The PDK used here is ASAP7 with modified .lib files: the timing, capacitance and power values were changed, while the .lef, .gds and wire RC files are unchanged. All results below are for the modified .lib, and differ from what the original PDK gives.

===== src/rtl/pkt_filter_pkg.sv =====
// pkt_filter_pkg: shared types and widths for the packet filter controller.
package pkt_filter_pkg;
    localparam int HDR_BYTES   = 64;
    localparam int AXIS_DATA_W = 64;
    localparam int AXIS_KEEP_W = 8;
    typedef enum logic [2:0] {IDLE, CAPTURE, DECIDE, REPLAY, PASS, DROP} state_t;
endpackage


===== src/rtl/pkt_filter_ctrl_hdr_capture_buf.sv =====
// hdr_capture_buf: per-beat header storage with replay read port and byte-mapped header view.
module hdr_capture_buf
    import pkt_filter_pkg::*;
#(
    parameter int HDR_BEATS = 8,
    parameter int IW        = 3
) (
    input  logic                   clk,
    input  logic                   rst_n,
    input  logic                   clr,
    input  logic                   wr_en,
    input  logic [IW-1:0]          wr_idx,
    input  logic [AXIS_DATA_W-1:0] wr_data,
    input  logic [AXIS_KEEP_W-1:0] wr_keep,
    input  logic [IW-1:0]          rd_idx,
    output logic [AXIS_DATA_W-1:0] rd_data,
    output logic [AXIS_KEEP_W-1:0] rd_keep,
    output logic [0:HDR_BYTES*8-1] hdr_data
);
    logic [AXIS_DATA_W-1:0] data_mem [HDR_BEATS];
    logic [AXIS_KEEP_W-1:0] keep_mem [HDR_BEATS];
    // Clearing keep alone is enough to zero uncaptured bytes in the header view
    always_ff @(posedge clk or negedge rst_n) begin
        if (!rst_n) begin
            for (int k = 0; k < HDR_BEATS; k++) keep_mem[k] <= '0;
        end else begin
            for (int k = 0; k < HDR_BEATS; k++) if (clr) keep_mem[k] <= '0;
            if (wr_en) keep_mem[wr_idx] <= wr_keep;
        end
    end
    always_ff @(posedge clk) begin
        if (wr_en) data_mem[wr_idx] <= wr_data;
    end
    assign rd_data = data_mem[rd_idx];
    assign rd_keep = keep_mem[rd_idx];
    always_comb begin
        hdr_data = '0;
        for (int k = 0; k < HDR_BEATS; k++)
            for (int j = 0; j < AXIS_KEEP_W; j++)
                hdr_data[(k*AXIS_KEEP_W+j)*8 +: 8] = keep_mem[k][j] ? data_mem[k][j*8 +: 8] : 8'h00;
    end
endmodule


===== src/rtl/pkt_filter_ctrl.sv =====
// pkt_filter_ctrl: captures packet header, applies external filter verdict, replays or drops.
// Packet counters exist only when PKT_FILTER_CTRL_STATS_EN is defined.
module pkt_filter_ctrl
    import pkt_filter_pkg::*;
#(
    parameter int HDR_BEATS = 8
) (
    input  logic          clk,
    input  logic          rst_n,
    input  logic [63:0]   s_tdata,
    input  logic [7:0]    s_tkeep,
    input  logic          s_tvalid,
    input  logic          s_tlast,
    output logic          s_tready,
    output logic [63:0]   m_tdata,
    output logic [7:0]    m_tkeep,
    output logic          m_tvalid,
    output logic          m_tlast,
    input  logic          m_tready,
    output logic [0:511]  hdr_data,
    input  logic          filters_valid,
    output logic [31:0]   pass_cnt,
    output logic [31:0]   drop_cnt
);
    localparam int IW = HDR_BEATS > 1 ? $clog2(HDR_BEATS) : 1;
    localparam logic [IW-1:0] LAST_BEAT = IW'(HDR_BEATS - 1);
    state_t state, state_nx;
    logic [IW-1:0] wr_idx, rd_idx, last_idx, cur_idx;
    logic [63:0] rd_data;
    logic [7:0] rd_keep;
    logic last_seen, wr_en, clr, rd_last, rdy;
    assign cur_idx = (state == IDLE) ? '0 : wr_idx;
    assign rd_last = rd_idx == last_idx;
    hdr_capture_buf #(.HDR_BEATS(HDR_BEATS), .IW(IW)) u_buf (
        .clk(clk), .rst_n(rst_n), .clr(clr), .wr_en(wr_en), .wr_idx(cur_idx),
        .wr_data(s_tdata), .wr_keep(s_tkeep), .rd_idx(rd_idx),
        .rd_data(rd_data), .rd_keep(rd_keep), .hdr_data(hdr_data)
    );
    always_comb begin
        state_nx = state;
        wr_en    = 1'b0;
        clr      = 1'b0;
        rdy      = 1'b0;
        m_tvalid = 1'b0;
        m_tdata  = rd_data;
        m_tkeep  = rd_keep;
        m_tlast  = 1'b0;
        case (state)
            IDLE: begin
                rdy   = 1'b1;
                wr_en = s_tvalid;
                clr   = s_tvalid;
                if (s_tvalid) state_nx = (s_tlast || HDR_BEATS == 1) ? DECIDE : CAPTURE;
            end
            CAPTURE: begin
                rdy   = 1'b1;
                wr_en = s_tvalid;
                if (s_tvalid && (s_tlast || wr_idx == LAST_BEAT)) state_nx = DECIDE;
            end
            DECIDE: state_nx = filters_valid ? REPLAY : (last_seen ? IDLE : DROP);
            REPLAY: begin
                m_tvalid = 1'b1;
                m_tlast  = last_seen && rd_last;
                if (m_tready && rd_last) state_nx = last_seen ? IDLE : PASS;
            end
            PASS: begin
                m_tvalid = s_tvalid;
                m_tdata  = s_tdata;
                m_tkeep  = s_tkeep;
                m_tlast  = s_tlast;
                rdy      = m_tready;
                if (s_tvalid && m_tready && s_tlast) state_nx = IDLE;
            end
            DROP: begin
                rdy = 1'b1;
                if (s_tvalid && s_tlast) state_nx = IDLE;
            end
            default: state_nx = IDLE;
        endcase
    end
    // Ready must drop the instant reset asserts, not one edge later
    assign s_tready = rdy & rst_n;
    always_ff @(posedge clk or negedge rst_n) begin
        if (!rst_n) begin
            state     <= IDLE;
            wr_idx    <= '0;
            rd_idx    <= '0;
            last_idx  <= '0;
            last_seen <= 1'b0;
        end else begin
            state <= state_nx;
            if (wr_en) begin
                wr_idx    <= cur_idx + 1'b1;
                last_idx  <= cur_idx;
                last_seen <= s_tlast;
            end
            if (state == DECIDE) rd_idx <= '0;
            else if (state == REPLAY && m_tready) rd_idx <= rd_idx + 1'b1;
        end
    end
`ifdef PKT_FILTER_CTRL_STATS_EN
    logic [31:0] pass_q, drop_q;
    always_ff @(posedge clk or negedge rst_n) begin
        if (!rst_n) begin
            pass_q <= '0;
            drop_q <= '0;
        end else if (state == DECIDE) begin
            if (filters_valid) pass_q <= pass_q + 1'b1;
            else drop_q <= drop_q + 1'b1;
        end
    end
    assign pass_cnt = pass_q;
    assign drop_cnt = drop_q;
`else
    assign pass_cnt = '0;
    assign drop_cnt = '0;
`endif
endmodule


===== config.mk =====
export PLATFORM = asap7
export DESIGN_NAME = pkt_filter_ctrl
export DESIGN_NICKNAME = d
export VERILOG_FILES = /design/src/rtl/pkt_filter_pkg.sv /design/src/rtl/pkt_filter_ctrl_hdr_capture_buf.sv /design/src/rtl/pkt_filter_ctrl.sv
export SDC_FILE = /design/constraint.sdc
export NUM_CORES = 1
export LEC_CHECK = 0
export ABC_AREA = 0
export BUFFER_PORTS_ARGS = -buffer_cell BUFx2_ASAP7_75t_R
export CAP_MARGIN = 20
export CORE_MARGIN = 0.5
export CORE_UTILIZATION = 41
export CORNER = TC
export CTS_CLUSTER_SIZE = 12
export DETAILED_ROUTE_END_ITERATION = 10
export PLACE_DENSITY = 0.72
export SYNTH_ARGS = -nofsm -noshare
export SYNTH_HDL_FRONTEND = slang
export SYNTH_HIERARCHICAL = 1
export SYNTH_MINIMUM_KEEP_SIZE = 0
export SYNTH_SLANG_ARGS = --single-unit
export TC_NLDM_LIB_FILES = /design/modified/asap7sc7p5t_AO_RVT_TT_nldm_211120.lib /design/modified/asap7sc7p5t_INVBUF_RVT_TT_nldm_220122.lib /design/modified/asap7sc7p5t_OA_RVT_TT_nldm_211120.lib /design/modified/asap7sc7p5t_SIMPLE_RVT_TT_nldm_211120.lib /design/modified/asap7sc7p5t_SEQ_RVT_TT_nldm_220123.lib
export TNS_END_PERCENT = 1

===== constraint.sdc =====
# times in ps, capacitances in fF
create_clock -name clk -period 580 [get_ports clk]
set_input_delay 29 -clock clk [delete_from_list [all_inputs] [get_ports clk]]
set_output_delay 29 -clock clk [all_outputs]
set_load 2 [all_outputs]

===== asap7_excerpts/config.mk =====
# From asap7/config.mk (excerpt)
# The design's config.mk overrides what is set with ?=.
export DONT_USE_CELLS          = *x1p*_ASAP7* *xp*_ASAP7*
export DONT_USE_CELLS          += SDF* ICG*
export MIN_ROUTING_LAYER       ?= M2
export MIN_CLK_ROUTING_LAYER   ?= M4
export MAX_ROUTING_LAYER       ?= M7

===== asap7_excerpts/tech.lef =====
# From asap7/lef/asap7_tech_1x_201209.lef (excerpt)
LAYER M1
  TYPE ROUTING ;
  DIRECTION VERTICAL ;
  PITCH 0.036 ;
  WIDTH 0.018 ;
END M1
LAYER M2
  TYPE ROUTING ;
  DIRECTION HORIZONTAL ;
  WIDTH 0.018 ;
  PITCH 0.045 0.036 ;
END M2
LAYER M3
  TYPE ROUTING ;
  DIRECTION VERTICAL ;
  PITCH 0.036 ;
  WIDTH 0.018 ;
END M3
LAYER M4
  TYPE ROUTING ;
  DIRECTION HORIZONTAL ;
  PITCH 0.048 ;
  WIDTH 0.024 ;
END M4
LAYER M5
  TYPE ROUTING ;
  DIRECTION VERTICAL ;
  PITCH 0.048 ;
  WIDTH 0.024 ;
END M5
LAYER M6
  TYPE ROUTING ;
  DIRECTION HORIZONTAL ;
  PITCH 0.064 ;
  WIDTH 0.032 ;
END M6
LAYER M7
  TYPE ROUTING ;
  DIRECTION VERTICAL ;
  PITCH 0.064 ;
  WIDTH 0.032 ;
  TYPE ROUTING ;
  DIRECTION VERTICAL ;
END M7
# From asap7/lef/asap7sc7p5t_28_R_1x_220121a.lef (excerpt)
SITE asap7sc7p5t
  CLASS CORE ;
  SIZE 0.054 BY 0.270 ;
END asap7sc7p5t

===== asap7_excerpts/setRC.tcl =====
# From asap7/setRC.tcl (excerpt)
# Resistance in kohm and capacitance in fF, per um of wire. Final timing uses extracted values instead.
set_layer_rc -layer M2 -resistance 4.62311E-02 -capacitance 1.84542E-01
set_layer_rc -layer M3 -resistance 3.63251E-02 -capacitance 1.53955E-01
set_layer_rc -layer M4 -resistance 2.03083E-02 -capacitance 1.89434E-01
set_layer_rc -layer M5 -resistance 1.93005E-02 -capacitance 1.71593E-01
set_layer_rc -layer M6 -resistance 1.18619E-02 -capacitance 1.76146E-01
set_layer_rc -layer M7 -resistance 1.25311E-02 -capacitance 1.47030E-01
set_wire_rc -signal -resistance 3.23151E-02 -capacitance 1.73323E-01
set_wire_rc -clock -resistance 5.13971E-02 -capacitance 1.44549E-01

===== asap7_excerpts/modified/cells.lib =====
/* modified .lib: these are not the original PDK's values */
/* An excerpt, not the whole library; the values are the modified ones that the flow read. Cells:
   for some kinds of gate, the type with the most total area after synthesis of run 1. It also
   covers part of the worst setup path after layout of run 1. Some of that path's arcs have their
   delay table, with only the index points near the path's slews and loads. The other tables are
   samples, cut to their first index points. Units and nominal conditions, the same in each file,
   are given once. Other cells, attributes and tables are omitted. */
/* /design/modified/asap7sc7p5t_AO_RVT_TT_nldm_211120.lib (modified) */
library (asap7sc7p5t_AO_RVT_TT_nldm_211120) {
  delay_model : table_lookup;
  capacitive_load_unit (1,ff);
  leakage_power_unit : "1pW";
  time_unit : "1ps";
  voltage_unit : "1V";
  nom_voltage : 0.7;
  lu_table_template (delay_template_7x7_x1) {
    variable_1 : input_net_transition;
    variable_2 : total_output_net_capacitance;
  }
  power_lut_template (power_template_7x7_x1) {
    variable_1 : input_transition_time;
    variable_2 : total_output_net_capacitance;
  }
  cell (AO21x1_ASAP7_75t_R) {
    area : 0.08748;
    leakage_power () {
      value : 61.8798;
    }
    pin (Y) {
      direction : output;
      function : "(A1 * A2) + (B)";
      internal_power () {
        related_pin : "B";
        when : "(!A1 * !A2)";
        rise_power (power_template_7x7_x1) {
          index_1 ("5, 10, 20");
          index_2 ("0.72, 1.44");
          values ( \
            "0.0919755, 0.0956647", \
            "0.0881899, 0.0916707", \
            "0.0844808, 0.0874143" \
          );
        }
      }
    }
    pin (A1) {
      direction : input;
      capacitance : 0.644989;
    }
    pin (A2) {
      direction : input;
      capacitance : 0.661223;
    }
    pin (B) {
      direction : input;
      capacitance : 0.662055;
    }
  }
  cell (AO21x2_ASAP7_75t_R) {
    area : 0.10206;
    pin (Y) {
      direction : output;
      function : "(A1 * A2) + (B)";
      timing () {
        related_pin : "A1";
        timing_sense : positive_unate;
        timing_type : combinational;
        cell_fall (delay_template_7x7_x1) {
          index_1 ("10, 20");
          index_2 ("1.44, 2.88");
          values ( \
            "19.5257, 22.1678", \
            "22.0267, 24.6659" \
          );
        }
      }
    }
    pin (A1) {
      direction : input;
      capacitance : 0.645353;
    }
    pin (A2) {
      direction : input;
      capacitance : 0.663288;
    }
    pin (B) {
      direction : input;
      capacitance : 0.664037;
    }
  }
}
/* /design/modified/asap7sc7p5t_INVBUF_RVT_TT_nldm_220122.lib (modified) */
library (asap7sc7p5t_INVBUF_RVT_TT_nldm_211120) {
  lu_table_template (delay_template_7x7_x1) {
    variable_1 : input_net_transition;
    variable_2 : total_output_net_capacitance;
  }
  cell (BUFx2_ASAP7_75t_R) {
    area : 0.0729;
    leakage_power () {
      value : 83.2199;
    }
    pin (Y) {
      direction : output;
      function : "A";
      timing () {
        related_pin : "A";
        timing_sense : positive_unate;
        timing_type : combinational;
        cell_fall (delay_template_7x7_x1) {
          index_1 ("5, 10, 20");
          index_2 ("1.44, 2.88");
          values ( \
            "14.7752, 17.2142", \
            "16.1234, 18.5798", \
            "19.0674, 21.4553" \
          );
        }
      }
    }
    pin (A) {
      direction : input;
      capacitance : 0.448794;
    }
  }
  cell (INVx1_ASAP7_75t_R) {
    area : 0.04374;
    leakage_power () {
      value : 35.8112;
    }
    pin (Y) {
      direction : output;
      function : "!A";
    }
    pin (A) {
      direction : input;
      capacitance : 0.582732;
    }
  }
  cell (INVx4_ASAP7_75t_R) {
    area : 0.08748;
    pin (Y) {
      direction : output;
      function : "!A";
      timing () {
        related_pin : "A";
        timing_sense : negative_unate;
        timing_type : combinational;
        cell_fall (delay_template_7x7_x1) {
          index_1 ("40, 80, 160");
          index_2 ("23.04, 46.08, 92.16");
          values ( \
            "18.8947, 28.9254, 49.265", \
            "25.3264, 36.7698, 56.9214", \
            "33.9747, 49.7451, 72.7137" \
          );
        }
      }
    }
    pin (A) {
      direction : input;
      capacitance : 2.19626;
    }
  }
}
/* /design/modified/asap7sc7p5t_OA_RVT_TT_nldm_211120.lib (modified) */
library (asap7sc7p5t_OA_RVT_TT_nldm_211120) {
  lu_table_template (delay_template_7x7_x1) {
    variable_1 : input_net_transition;
    variable_2 : total_output_net_capacitance;
  }
  cell (OA211x2_ASAP7_75t_R) {
    area : 0.11664;
    leakage_power () {
      value : 93.4831;
    }
    pin (Y) {
      direction : output;
      function : "(A1 * B * C) + (A2 * B * C)";
      timing () {
        related_pin : "A2";
        timing_sense : positive_unate;
        timing_type : combinational;
        cell_fall (delay_template_7x7_x1) {
          index_1 ("80, 160, 320");
          index_2 ("1.44, 2.88");
          values ( \
            "31.9765, 34.4396", \
            "41.1042, 43.7688", \
            "54.2367, 57.0978" \
          );
        }
      }
    }
    pin (A1) {
      direction : input;
      capacitance : 0.492973;
    }
    pin (A2) {
      direction : input;
      capacitance : 0.522077;
    }
    pin (B) {
      direction : input;
      capacitance : 0.39775;
    }
    pin (C) {
      direction : input;
      capacitance : 0.408499;
    }
  }
}
/* /design/modified/asap7sc7p5t_SIMPLE_RVT_TT_nldm_211120.lib (modified) */
library (asap7sc7p5t_SIMPLE_RVT_TT_nldm_211120) {
  lu_table_template (delay_template_7x7_x1) {
    variable_1 : input_net_transition;
    variable_2 : total_output_net_capacitance;
  }
  power_lut_template (power_template_7x7_x1) {
    variable_1 : input_transition_time;
    variable_2 : total_output_net_capacitance;
  }
  cell (AND2x2_ASAP7_75t_R) {
    area : 0.08748;
    leakage_power () {
      value : 104.85;
    }
    pin (Y) {
      direction : output;
      function : "(A * B)";
      timing () {
        related_pin : "A";
        timing_sense : positive_unate;
        timing_type : combinational;
        cell_rise (delay_template_7x7_x1) {
          index_1 ("5, 10, 20");
          index_2 ("1.44, 2.88, 5.76");
          values ( \
            "15.3048, 18.127, 23.0304", \
            "16.2589, 19.0726, 23.9947", \
            "18.0771, 20.886, 25.7956" \
          );
        }
      }
    }
    pin (A) {
      direction : input;
      capacitance : 0.463993;
    }
    pin (B) {
      direction : input;
      capacitance : 0.505269;
    }
  }
  cell (NAND2x1_ASAP7_75t_R) {
    area : 0.08748;
    leakage_power () {
      value : 65.6896;
    }
    pin (Y) {
      direction : output;
      function : "(!A) + (!B)";
      timing () {
        related_pin : "A";
        timing_sense : negative_unate;
        timing_type : combinational;
        cell_rise (delay_template_7x7_x1) {
          index_1 ("5, 10");
          index_2 ("0.72, 1.44, 2.88");
          values ( \
            "5.49986, 7.07089, 10.1351", \
            "6.40902, 8.03162, 11.0856" \
          );
        }
      }
    }
    pin (A) {
      direction : input;
      capacitance : 0.910968;
    }
    pin (B) {
      direction : input;
      capacitance : 0.911105;
    }
  }
  cell (NOR2x1_ASAP7_75t_R) {
    area : 0.08748;
    leakage_power () {
      value : 35.287;
    }
    pin (Y) {
      direction : output;
      function : "(!A * !B)";
      timing () {
        related_pin : "A";
        timing_sense : negative_unate;
        timing_type : combinational;
        cell_rise (delay_template_7x7_x1) {
          index_1 ("5, 10");
          index_2 ("0.72, 1.44, 2.88");
          values ( \
            "7.02708, 9.15136, 13.3362", \
            "8.16553, 10.3066, 14.5132" \
          );
        }
      }
      internal_power () {
        related_pin : "B";
        rise_power (power_template_7x7_x1) {
          index_1 ("5, 10");
          index_2 ("0.72, 1.44");
          values ( \
            "0.328437, 0.334873", \
            "0.318024, 0.327928" \
          );
        }
      }
    }
    pin (A) {
      direction : input;
      capacitance : 1.26171;
    }
    pin (B) {
      direction : input;
      capacitance : 1.28165;
    }
  }
  cell (OR4x1_ASAP7_75t_R) {
    area : 0.10206;
    leakage_power () {
      value : 35.5308;
    }
    pin (Y) {
      direction : output;
      function : "(A) + (B) + (C) + (D)";
      timing () {
        related_pin : "C";
        timing_sense : positive_unate;
        timing_type : combinational;
        cell_fall (delay_template_7x7_x1) {
          index_1 ("5, 10, 20");
          index_2 ("0.72, 1.44, 2.88");
          values ( \
            "23.3825, 26.024, 30.3245", \
            "24.0644, 26.7103, 31.0047", \
            "25.3784, 28.0342, 32.317" \
          );
        }
      }
    }
    pin (A) {
      direction : input;
      capacitance : 0.51271;
    }
    pin (B) {
      direction : input;
      capacitance : 0.474595;
    }
    pin (C) {
      direction : input;
      capacitance : 0.471088;
    }
    pin (D) {
      direction : input;
      capacitance : 0.48782;
    }
  }
  cell (TIEHIx1_ASAP7_75t_R) {
    area : 0.04374;
    leakage_power () {
      value : 0.403343;
    }
    pin (H) {
      direction : output;
      function : "1";
    }
  }
  cell (XNOR2x2_ASAP7_75t_R) {
    area : 0.16038;
    leakage_power () {
      value : 167.941;
    }
    pin (Y) {
      direction : output;
      function : "(A * B) + (!A * !B)";
      timing () {
        related_pin : "A";
        timing_sense : positive_unate;
        timing_type : combinational;
        when : "B";
        cell_rise (delay_template_7x7_x1) {
          index_1 ("5, 10, 20");
          index_2 ("1.44, 2.88");
          values ( \
            "16.7581, 19.5862", \
            "17.6417, 20.4695", \
            "19.3621, 22.1805" \
          );
        }
      }
    }
    pin (A) {
      direction : input;
      capacitance : 0.904569;
    }
    pin (B) {
      direction : input;
      capacitance : 0.874524;
    }
  }
}
/* /design/modified/asap7sc7p5t_SEQ_RVT_TT_nldm_220123.lib (modified) */
library (asap7sc7p5t_SEQ_RVT_TT_nldm_220123) {
  lu_table_template (delay_template_7x7) {
    variable_1 : input_net_transition;
    variable_2 : total_output_net_capacitance;
  }
  power_lut_template (passive_power_template_7x1) {
    variable_1 : input_transition_time;
  }
  cell (DFFASRHQNx1_ASAP7_75t_R) {
    area : 0.37908;
    pin (QN) {
      direction : output;
      function : "IQN";
      timing () {
        related_pin : "CLK";
        timing_sense : non_unate;
        timing_type : rising_edge;
        cell_rise (delay_template_7x7) {
          index_1 ("10, 20");
          index_2 ("2.88, 5.76, 11.52");
          values ( \
            "56.7208, 68.7126, 89.3495", \
            "59.5798, 71.5674, 92.2216" \
          );
        }
      }
    }
    pin (CLK) {
      direction : input;
      capacitance : 0.495302;
    }
    pin (D) {
      direction : input;
      capacitance : 0.600997;
    }
    pin (RESETN) {
      direction : input;
      capacitance : 0.791575;
    }
    pin (SETN) {
      direction : input;
      capacitance : 1.15501;
    }
    ff (IQN,IQNN) {
      clear : "!SETN";
      clocked_on : "CLK";
      next_state : "!D";
      preset : "!RESETN";
    }
  }
  cell (DFFHQNx1_ASAP7_75t_R) {
    area : 0.2916;
    leakage_power () {
      value : 153.924;
    }
    pin (QN) {
      direction : output;
      function : "IQN";
    }
    pin (CLK) {
      direction : input;
      capacitance : 0.507968;
      internal_power () {
        when : "(!D * !QN)";
        fall_power (passive_power_template_7x1) {
          index_1 ("5, 10");
          values ( \
            "0.797633, 0.792863" \
          );
        }
      }
    }
    pin (D) {
      direction : input;
      capacitance : 0.59794;
    }
    ff (IQN,IQNN) {
      clocked_on : "CLK";
      next_state : "!D";
    }
  }
}

The following results are with the modified .lib, not the original.
# Use of the excerpt's cells after synthesis of run 1
[synth_cells_by_type]
columns = ["lib_cell", "count", "area_um2"]
rows = [
  ["DFFHQNx1", 512, 149.299],
  ["NOR2x1", 777, 67.972],
  ["AO21x1", 393, 34.380],
  ["OA211x2", 290, 33.826],
  ["NAND2x1", 358, 31.318],
  ["DFFASRHQNx1", 77, 29.189],
  ["BUFx2", 305, 22.234],
  ["AND2x2", 216, 18.896],
  ["AO21x2", 143, 14.595],
  ["INVx1", 311, 13.603],
  ["OR4x1", 79, 8.063],
  ["XNOR2x2", 3, 0.481],
  ["TIEHIx1", 2, 0.087],
  ["other types (25)", 449, 53.494],
  ["total", 3915, 477.437],
]

# Slew, load and delay along the final worst setup path of run 1
# Loads are pin plus wire capacitance. Wire resistance can move a delay away from a plain table lookup.
[layout_path_start]
kind = "register to output"
launch_clk_at_ps = 80.4
[layout_path_arcs]
columns = ["lib_cell", "pins", "edge_in_out", "wire_delay_in_ps", "input_slew_ps", "load_fF", "cell_delay_ps"]
rows = [
  ["DFFASRHQNx1", "CLK -> QN", "rise -> rise", 0.0, 10.1, 6.72, 71.9],
  ["INVx4", "A -> Y", "rise -> fall", 0.4, 62.4, 66.52, 25.5],
  ["BUFx6f", "A -> Y", "fall -> fall", 36.2, 130.9, 67.18, 45.6],
  ["OA211x2", "A2 -> Y", "fall -> fall", 67.0, 215.5, 0.75, 44.3],
  ["OR4x1", "C -> Y", "fall -> fall", 0.1, 11.0, 1.23, 26.0],
  ["AO21x2", "A1 -> Y", "fall -> fall", 0.2, 11.5, 0.74, 18.6],
  ["BUFx2", "A -> Y", "fall -> fall", 0.1, 8.4, 2.43, 17.3],
]
[layout_capture]
arrival_ps = 433.9
t_required_ps = 551.0
path_slack_ps = 117.1

The following results are with the modified .lib, not the original.
==> impl_metrics.ini, run 1 <==
[cts]
hold_buffers = 295
path_clk_slew_ps = 10
clock-sinks = 589
cts_htree_levels = 2
cts_resized = 0
cts_setup_buffers = 0
clk_latency_ps = 82
cts_tree = done
cts_root_buf = BUFx8
cts_buffers = 55
clk_path_buf_depth = 3

[die]
die_area_mm2 = 0.00123
rows = 126
core_area_mm2 = 0.00116
pin_count = 729
start_util = 0.412
die_h_um = 35.1
die_x_um = 35.1

[timing]
fin_crit_ps = 463
finClkSkew_ps = 10.6
period_share = 0.798
hold_viol = 0
slew_headroom = 0.149
slew_viol_final = 0
timing.setup.tns_ps = 0
worst_pin_slew_ps = 272
fmax_mhz = 2160
setup_viol = 0
grt_setup_unrepaired = no

[final_layout]
stdcell_area_um2 = 548
final_nets = 4767
antenna_cells = 0
fillers = 5816
layoutNonFillerInstCount = 5033
syn_to_final_growth_pct = 14.8
drive_gt1_frac = 0.418

[global_routing]
grt_pass1_wl_um = 20200
grt_pass1_vias = 34000
grt_remaining_overflow = 0
track_usage = 0.132
grt_max_degree = 81

[power]
power_density_mw_per_mm2 = 17200
p_leak_nw = 307
irDropWorstVdd_mv = 5.68

[placement]
placed_cells = 4652
gp_congestion = 0.581
io_buffers = 664
place_hpwl_um = 9680
place_area_um2 = 507

[worst_setup_path]
critPathMaxStageDelay_ps = 72
start_kind = flip-flop
crit_path_top_delay_cell = DFFASRHQNx1
critPathTopFamily = buffers and inverters
cp-end-kind = output port
crit_required_ps = 551
crit_arrival_ps = 434
cp_num_buf_inv = 3
crit_chain = INVx4 > BUFx6f > OA211x2 > OR4x1 > AO21x2 > BUFx2
path_class = flip-flop to output port
path_max_fanout = 80

[detailed_routing]
wl_um = 14200
vias_per_cell = 7.68
dr.pass1.iters = 4
first_iter_violations = 880
wl_per_cell_um = 2.82
num_vias = 38600
antenna_left = 0
drc_errors = 0

[yosys]
yosysUniqueCellTypes = 38
syn_inst = 3915
ys_ff_latch = 589
synthArstFlopShare = 0.131
ys_seq_area_frac = 0.374
syn_avg_cell_area_um2 = 0.122
synth_area_um2 = 477
synth_warnings = 33
synthFlopType = DFFHQNx1

[flow_run]
maxCapViolations = 0

[status]
status = finished clean

[worst_hold_path]
hold_path_class = input port to async pin
==> synthesized netlist by cell type (30+ instances only) <==
library cell / count / area [um^2]
OAI21x1: 60 / 7.00
OA21x2: 127 / 13.0
AND2x4: 51 / 7.44
AND2x2: 216 / 18.9
BUFx2: 305 / 22.2
NOR2x1: 777 / 68.0
BUFx4f: 30 / 3.50
NAND2x1: 358 / 31.3
DFFHQNx1: 512 / 149
AO21x1: 393 / 34.4
BUFx3: 76 / 6.65
OA211x2: 290 / 33.8
DFFASRHQNx1: 77 / 29.2
OR4x1: 79 / 8.06
AO21x2: 143 / 14.6
INVx1: 311 / 13.6
==> worst register-to-register path, stage delays in order, from the launching register on <==
cell         delay [ps]
DFFASRHQNx1          94
AND3x1               45
NOR2x1               32
INVx2                13
AND4x2               90
BUFx6f               70
NOR2x1               18
AO21x1               17
==> cells by family after synthesis <==
kind of cell | count (synthesis) | share of synthesized area
flops | 589 | 0.374
simple gates | 1524 | 0.289
xor+xnor | 3 | 0.00101
other cells | 3 | 0.000275
buf+inv | 773 | 0.118
compound gates | 1023 | 0.218
==> sequential cells by signal, summed over array words and instances, names as in the netlist <==
register / cells
u_buf/data_mem: 512
u_buf/keep_mem: 64
last_idx: 3
rd_idx: 3
state: 3
wr_idx: 3
last_seen: 1
==> cell usage in the layout (no fill, tap or decap), types with 3 or more instances in the layout <==
cell | netlist | routed
BUFx16f | 0 | 51
BUFx8 | 0 | 5
BUFx3 | 76 | 54
NAND2x1 | 358 | 358
BUFx6f | 19 | 23
OR4x1 | 79 | 79
OR3x1 | 19 | 19
AND2x4 | 51 | 51
INVx2 | 3 | 3
AND4x1 | 5 | 5
NOR2x1 | 777 | 777
DFFASRHQNx1 | 77 | 77
OR2x2 | 4 | 4
TIELOx1 | 1 | 64
DFFHQNx1 | 512 | 512
AO21x1 | 393 | 393
TIEHIx1 | 2 | 77
AND3x2 | 3 | 3
XNOR2x2 | 3 | 3
AO21x2 | 143 | 143
AND3x1 | 6 | 6
OAI21x1 | 60 | 60
OA211x2 | 290 | 290
AND2x2 | 216 | 216
OA21x2 | 127 | 127
BUFx2 | 305 | 985
INVx1 | 311 | 310
==> report_power, final <==
group          switching [mW]  leakage, nW  internal, mW  total, mW
Sequential               1.02         86.4          3.18       4.20
Clock                   0.486         18.2         0.669       1.15
Combinational            1.91          202          2.19       4.10
==> through the flow <==
stage	power, mW	hold slack (ps)	worst slack (ps)	utilization
floorplan	7.32	11.0	339	-
global placement	8.14	47.8	207	0.437
detailed placement	8.17	47.8	204	0.437
CTS	9.40	0.334	140	0.473
global route	9.67	0.476	123	0.473
finish	9.45	5.81	117	0.473
==> layout make-up <==
class	instances	area (um^2)	share of cell area
multi-input combinational	2550	242	0.442
tap	316	9.21	0.0168
clock buffer	81	19.1	0.0348
clock inverter	4	0.962	0.00175
inverter	315	13.9	0.0253
timing repair buffer	1037	78.1	0.142
sequential	589	178	0.326
tie	141	6.17	0.0112
==> per-layer routing <==
metal | track usage | routed length, um
M7 | 0 | 0
M6 | 0 | 0
M5 | 0.0239 | 420
M4 | 0.0380 | 1840
M3 | 0.261 | 6620
M2 | 0.321 | 5280
==> worst paths after layout <==
kind	start	endpoint	slack (ps)	cells after the start
max	rd_idx[0]	m_tdata[20]	117	6
min	rst_n	u_buf/keep_mem[46]	6	4
max reg2reg	state[0]	u_buf/data_mem[3][28]	190	7
min reg2reg	last_idx[0]	last_idx[0]	48	1
max in group asynchronous	rst_n	u_buf/keep_mem[44]	471	5
min in group clk	s_tdata[58]	u_buf/data_mem[5][58]	6	4
Note: power is estimated with default switching activity, not from simulation.
==> run 2, diff against run 1 <==
Settings changed: ABC_AREA 0 to 1, PLACE_DENSITY 0.72 to 0.71.
Clock period 580 ps to 460 ps, I/O delays scaled along.
The following results are with the modified .lib, not the original.
==> impl_metrics.ini, run 2 <==
[final_layout]
largest-register = u_buf/data_mem
antenna_cells = 0
top_regs = u_buf/data_mem (512), u_buf/keep_mem (64)
syn_to_final_growth_pct = 15.4
final_nets = 5287
fillers = 6527
final_common_cell = NAND2x1
drive_gt1_frac = 0.341
most-common-layout-cells = NAND2x1, BUFx2, NOR2x1, DFFHQNx1, OA21x2
largest_reg_flops = 512
layoutNonFillerInstCount = 5568

[timing]
slew_headroom = 0.210
fin_crit_ps = 428
hold_viol = 0
period_share = 0.930
setup_viol = 0
finClkSkew_ps = 8.81
timing.setup.tns_ps = 0
slew_viol_final = 0
grt_setup_unrepaired = no
fmax_mhz = 2340
worst_pin_slew_ps = 253

[yosys]
synth_area_um2 = 544
syn_avg_cell_area_um2 = 0.127
synth_comb_area_leader = simple AND/OR/NAND/NOR gates
synthArstFlopShare = 0.131
synth-compound-area-share = 0.133
ys_top_cells_by_area = DFFHQNx1, NAND2x1, NOR2x1, NAND3x1, OA21x2
synthFlopType = DFFHQNx1
yosysTopAreaCell = DFFHQNx1
synth_top_area_frac = 0.275
yosysUniqueCellTypes = 29
synth_fa_ha_area_frac = 0
synth_warnings = 33
synth.most_common_cell = NAND2x1
ys_ff_latch = 589
synth_xor_area_frac = 0.000322
ys_seq_area_frac = 0.328
ys_top_cells_by_count = NAND2x1, NOR2x1, DFFHQNx1, OA21x2, NAND3x1
synth-simple-area-share = 0.456
syn_inst = 4286

[worst_setup_path]
crit_path_end = m_tdata[43]
path_class = flip-flop to output port
path_max_fanout = 58
cp-end-kind = output port
reg2reg_depth = 12
reg2reg_from = state[1]
crit_arrival_ps = 405
startpoint = rd_idx[1]
ff2ff_setup_slack_ps = 121
start_kind = flip-flop
r2r_end = u_buf/keep_mem[3]
crit_required_ps = 437

[power]
irDropWorstVdd_mv = 5.84
power_density_mw_per_mm2 = 19600
p_leak_nw = 351

[cts]
cts_resized = 0
clk_path_buf_depth = 3
cts_htree_levels = 2
hold_buffers = 421
clk_latency_ps = 81
cts_tree = done
cts_buffers = 55
cts_root_buf = BUFx8
clock-sinks = 589
cts_setup_buffers = 0
path_clk_slew_ps = 13

[detailed_routing]
drc_errors = 0
wl_m3_um = 7340
num_vias = 41200
first_iter_violations = 631
antenna_left = 0
wl_um = 15300
dr_wl_m4_um = 1590
wl_per_cell_um = 2.75
vias_per_cell = 7.39
m2_length_um = 5900
dr.pass1.iters = 6

[die]
start_util = 0.413
rows = 134
die_h_um = 37.4
pin_count = 729
die_area_mm2 = 0.00140
core_area_mm2 = 0.00131
die_x_um = 37.4

[placement]
placed_cells = 5067
gp_congestion = 0.592
place_hpwl_um = 10700
io_buffers = 664

[flow_run]
maxCapViolations = 0

[global_routing]
grt_pass1_vias = 36900
track_usage = 0.127
grt_remaining_overflow = 0
grt_max_degree = 73
grt_pass1_wl_um = 21900

[worst_hold_path]
hold_path_class = input port to flip-flop

[status]
status = finished clean
run 2: cell count changes after synthesis, sizes merged, moves of 7 or more:
| cell | previous run | this run |
|---|---|---|
| NAND2 | 358 | 1556 |
| AO21 | 536 | 7 |
| NAND3 | 2 | 298 |
| OA211 | 290 | 0 |
| OA21 | 127 | 397 |
| AND2 | 267 | 0 |
| INV | 315 | 53 |
| OAI21 | 60 | 265 |
| NOR2 | 777 | 584 |
| OR4 | 79 | 0 |
| OR3 | 19 | 75 |
| AND3 | 9 | 2 |
| AND4 | 7 | 0 |
run 2: layout make-up:
cell class / instances / area (um^2) / share of cell area
Clock buffer: 76 / 18.7 / 0.0298
Clock inverter: 4 / 1.49 / 0.00237
Inverter: 53 / 2.78 / 0.00444
Multi-Input combinational cell: 3187 / 321 / 0.511
Sequential cell: 589 / 178 / 0.284
Tap cell: 336 / 9.80 / 0.0156
Tie cell: 141 / 6.17 / 0.00983
Timing Repair Buffer: 1182 / 89.4 / 0.143
run 2: cells by family (layout without fill, tap and decap cells):
family | count (synthesis) | count (layout)
compound gates | 671 | 671
xor+xnor | 1 | 1
buf+inv | 507 | 1315
flops | 589 | 589
other cells | 3 | 141
simple gates | 2515 | 2515
run 2: how the worst min path moves through the flow:
stage / slack, ps / start / to / depth (start not counted)
final: 6 / s_tkeep[5] / u_buf/keep_mem[29] / 5
after global routing: 2 / s_tkeep[5] / u_buf/keep_mem[37] / 5
after CTS: 0.003 / s_tdata[6] / u_buf/data_mem[3][6] / 6
after detailed placement: 46 / u_buf/data_mem[5][43] / u_buf/data_mem[5][43] / 1
after global placement: 45 / u_buf/data_mem[1][55] / u_buf/data_mem[1][55] / 1
after floorplan: 5 / rst_n / last_idx[0] / 0
run 2: where the power goes:
group	switching [mW]	internal, mW
Clock	0.620	0.837
Combinational	3.02	2.85
Sequential	1.17	3.82
run 2: per-stage QoR:
| stage | area [um^2] | power, mW | setup WS [ps] | hold WS (ps) | util |
|---|---|---|---|---|---|
| final | 627 | 12.3 | 32.3 | 5.97 | 0.477 |
| after global routing | 627 | 12.6 | 8.84 | 1.70 | 0.477 |
| after CTS | 627 | 12.3 | 51.9 | 0.00316 | 0.477 |
| after detailed placement | 577 | 10.7 | 134 | 45.5 | 0.438 |
| after global placement | 577 | 10.6 | 135 | 45.4 | 0.438 |
| after floorplan | 550 | 9.72 | 256 | 5.01 | - |
run 2: worst max-delay path: stages, from the launching register on:
cell and delay, ps:
DFFASRHQNx1 66, INVx4 34, INVx4 41, BUFx6f 45, NAND3x1 17, NAND2x1 6, NAND2x1 9, NAND2x2 5
OA21x2 13, BUFx2 16
run 2: layer usage:
metal / GRT usage / part of all wire
M3: 0.256 / 0.48
M5: 0.0251 / 0.031
M2: 0.299 / 0.39
M6: 0 / 0
M7: 0 / 0
M4: 0.0373 / 0.10
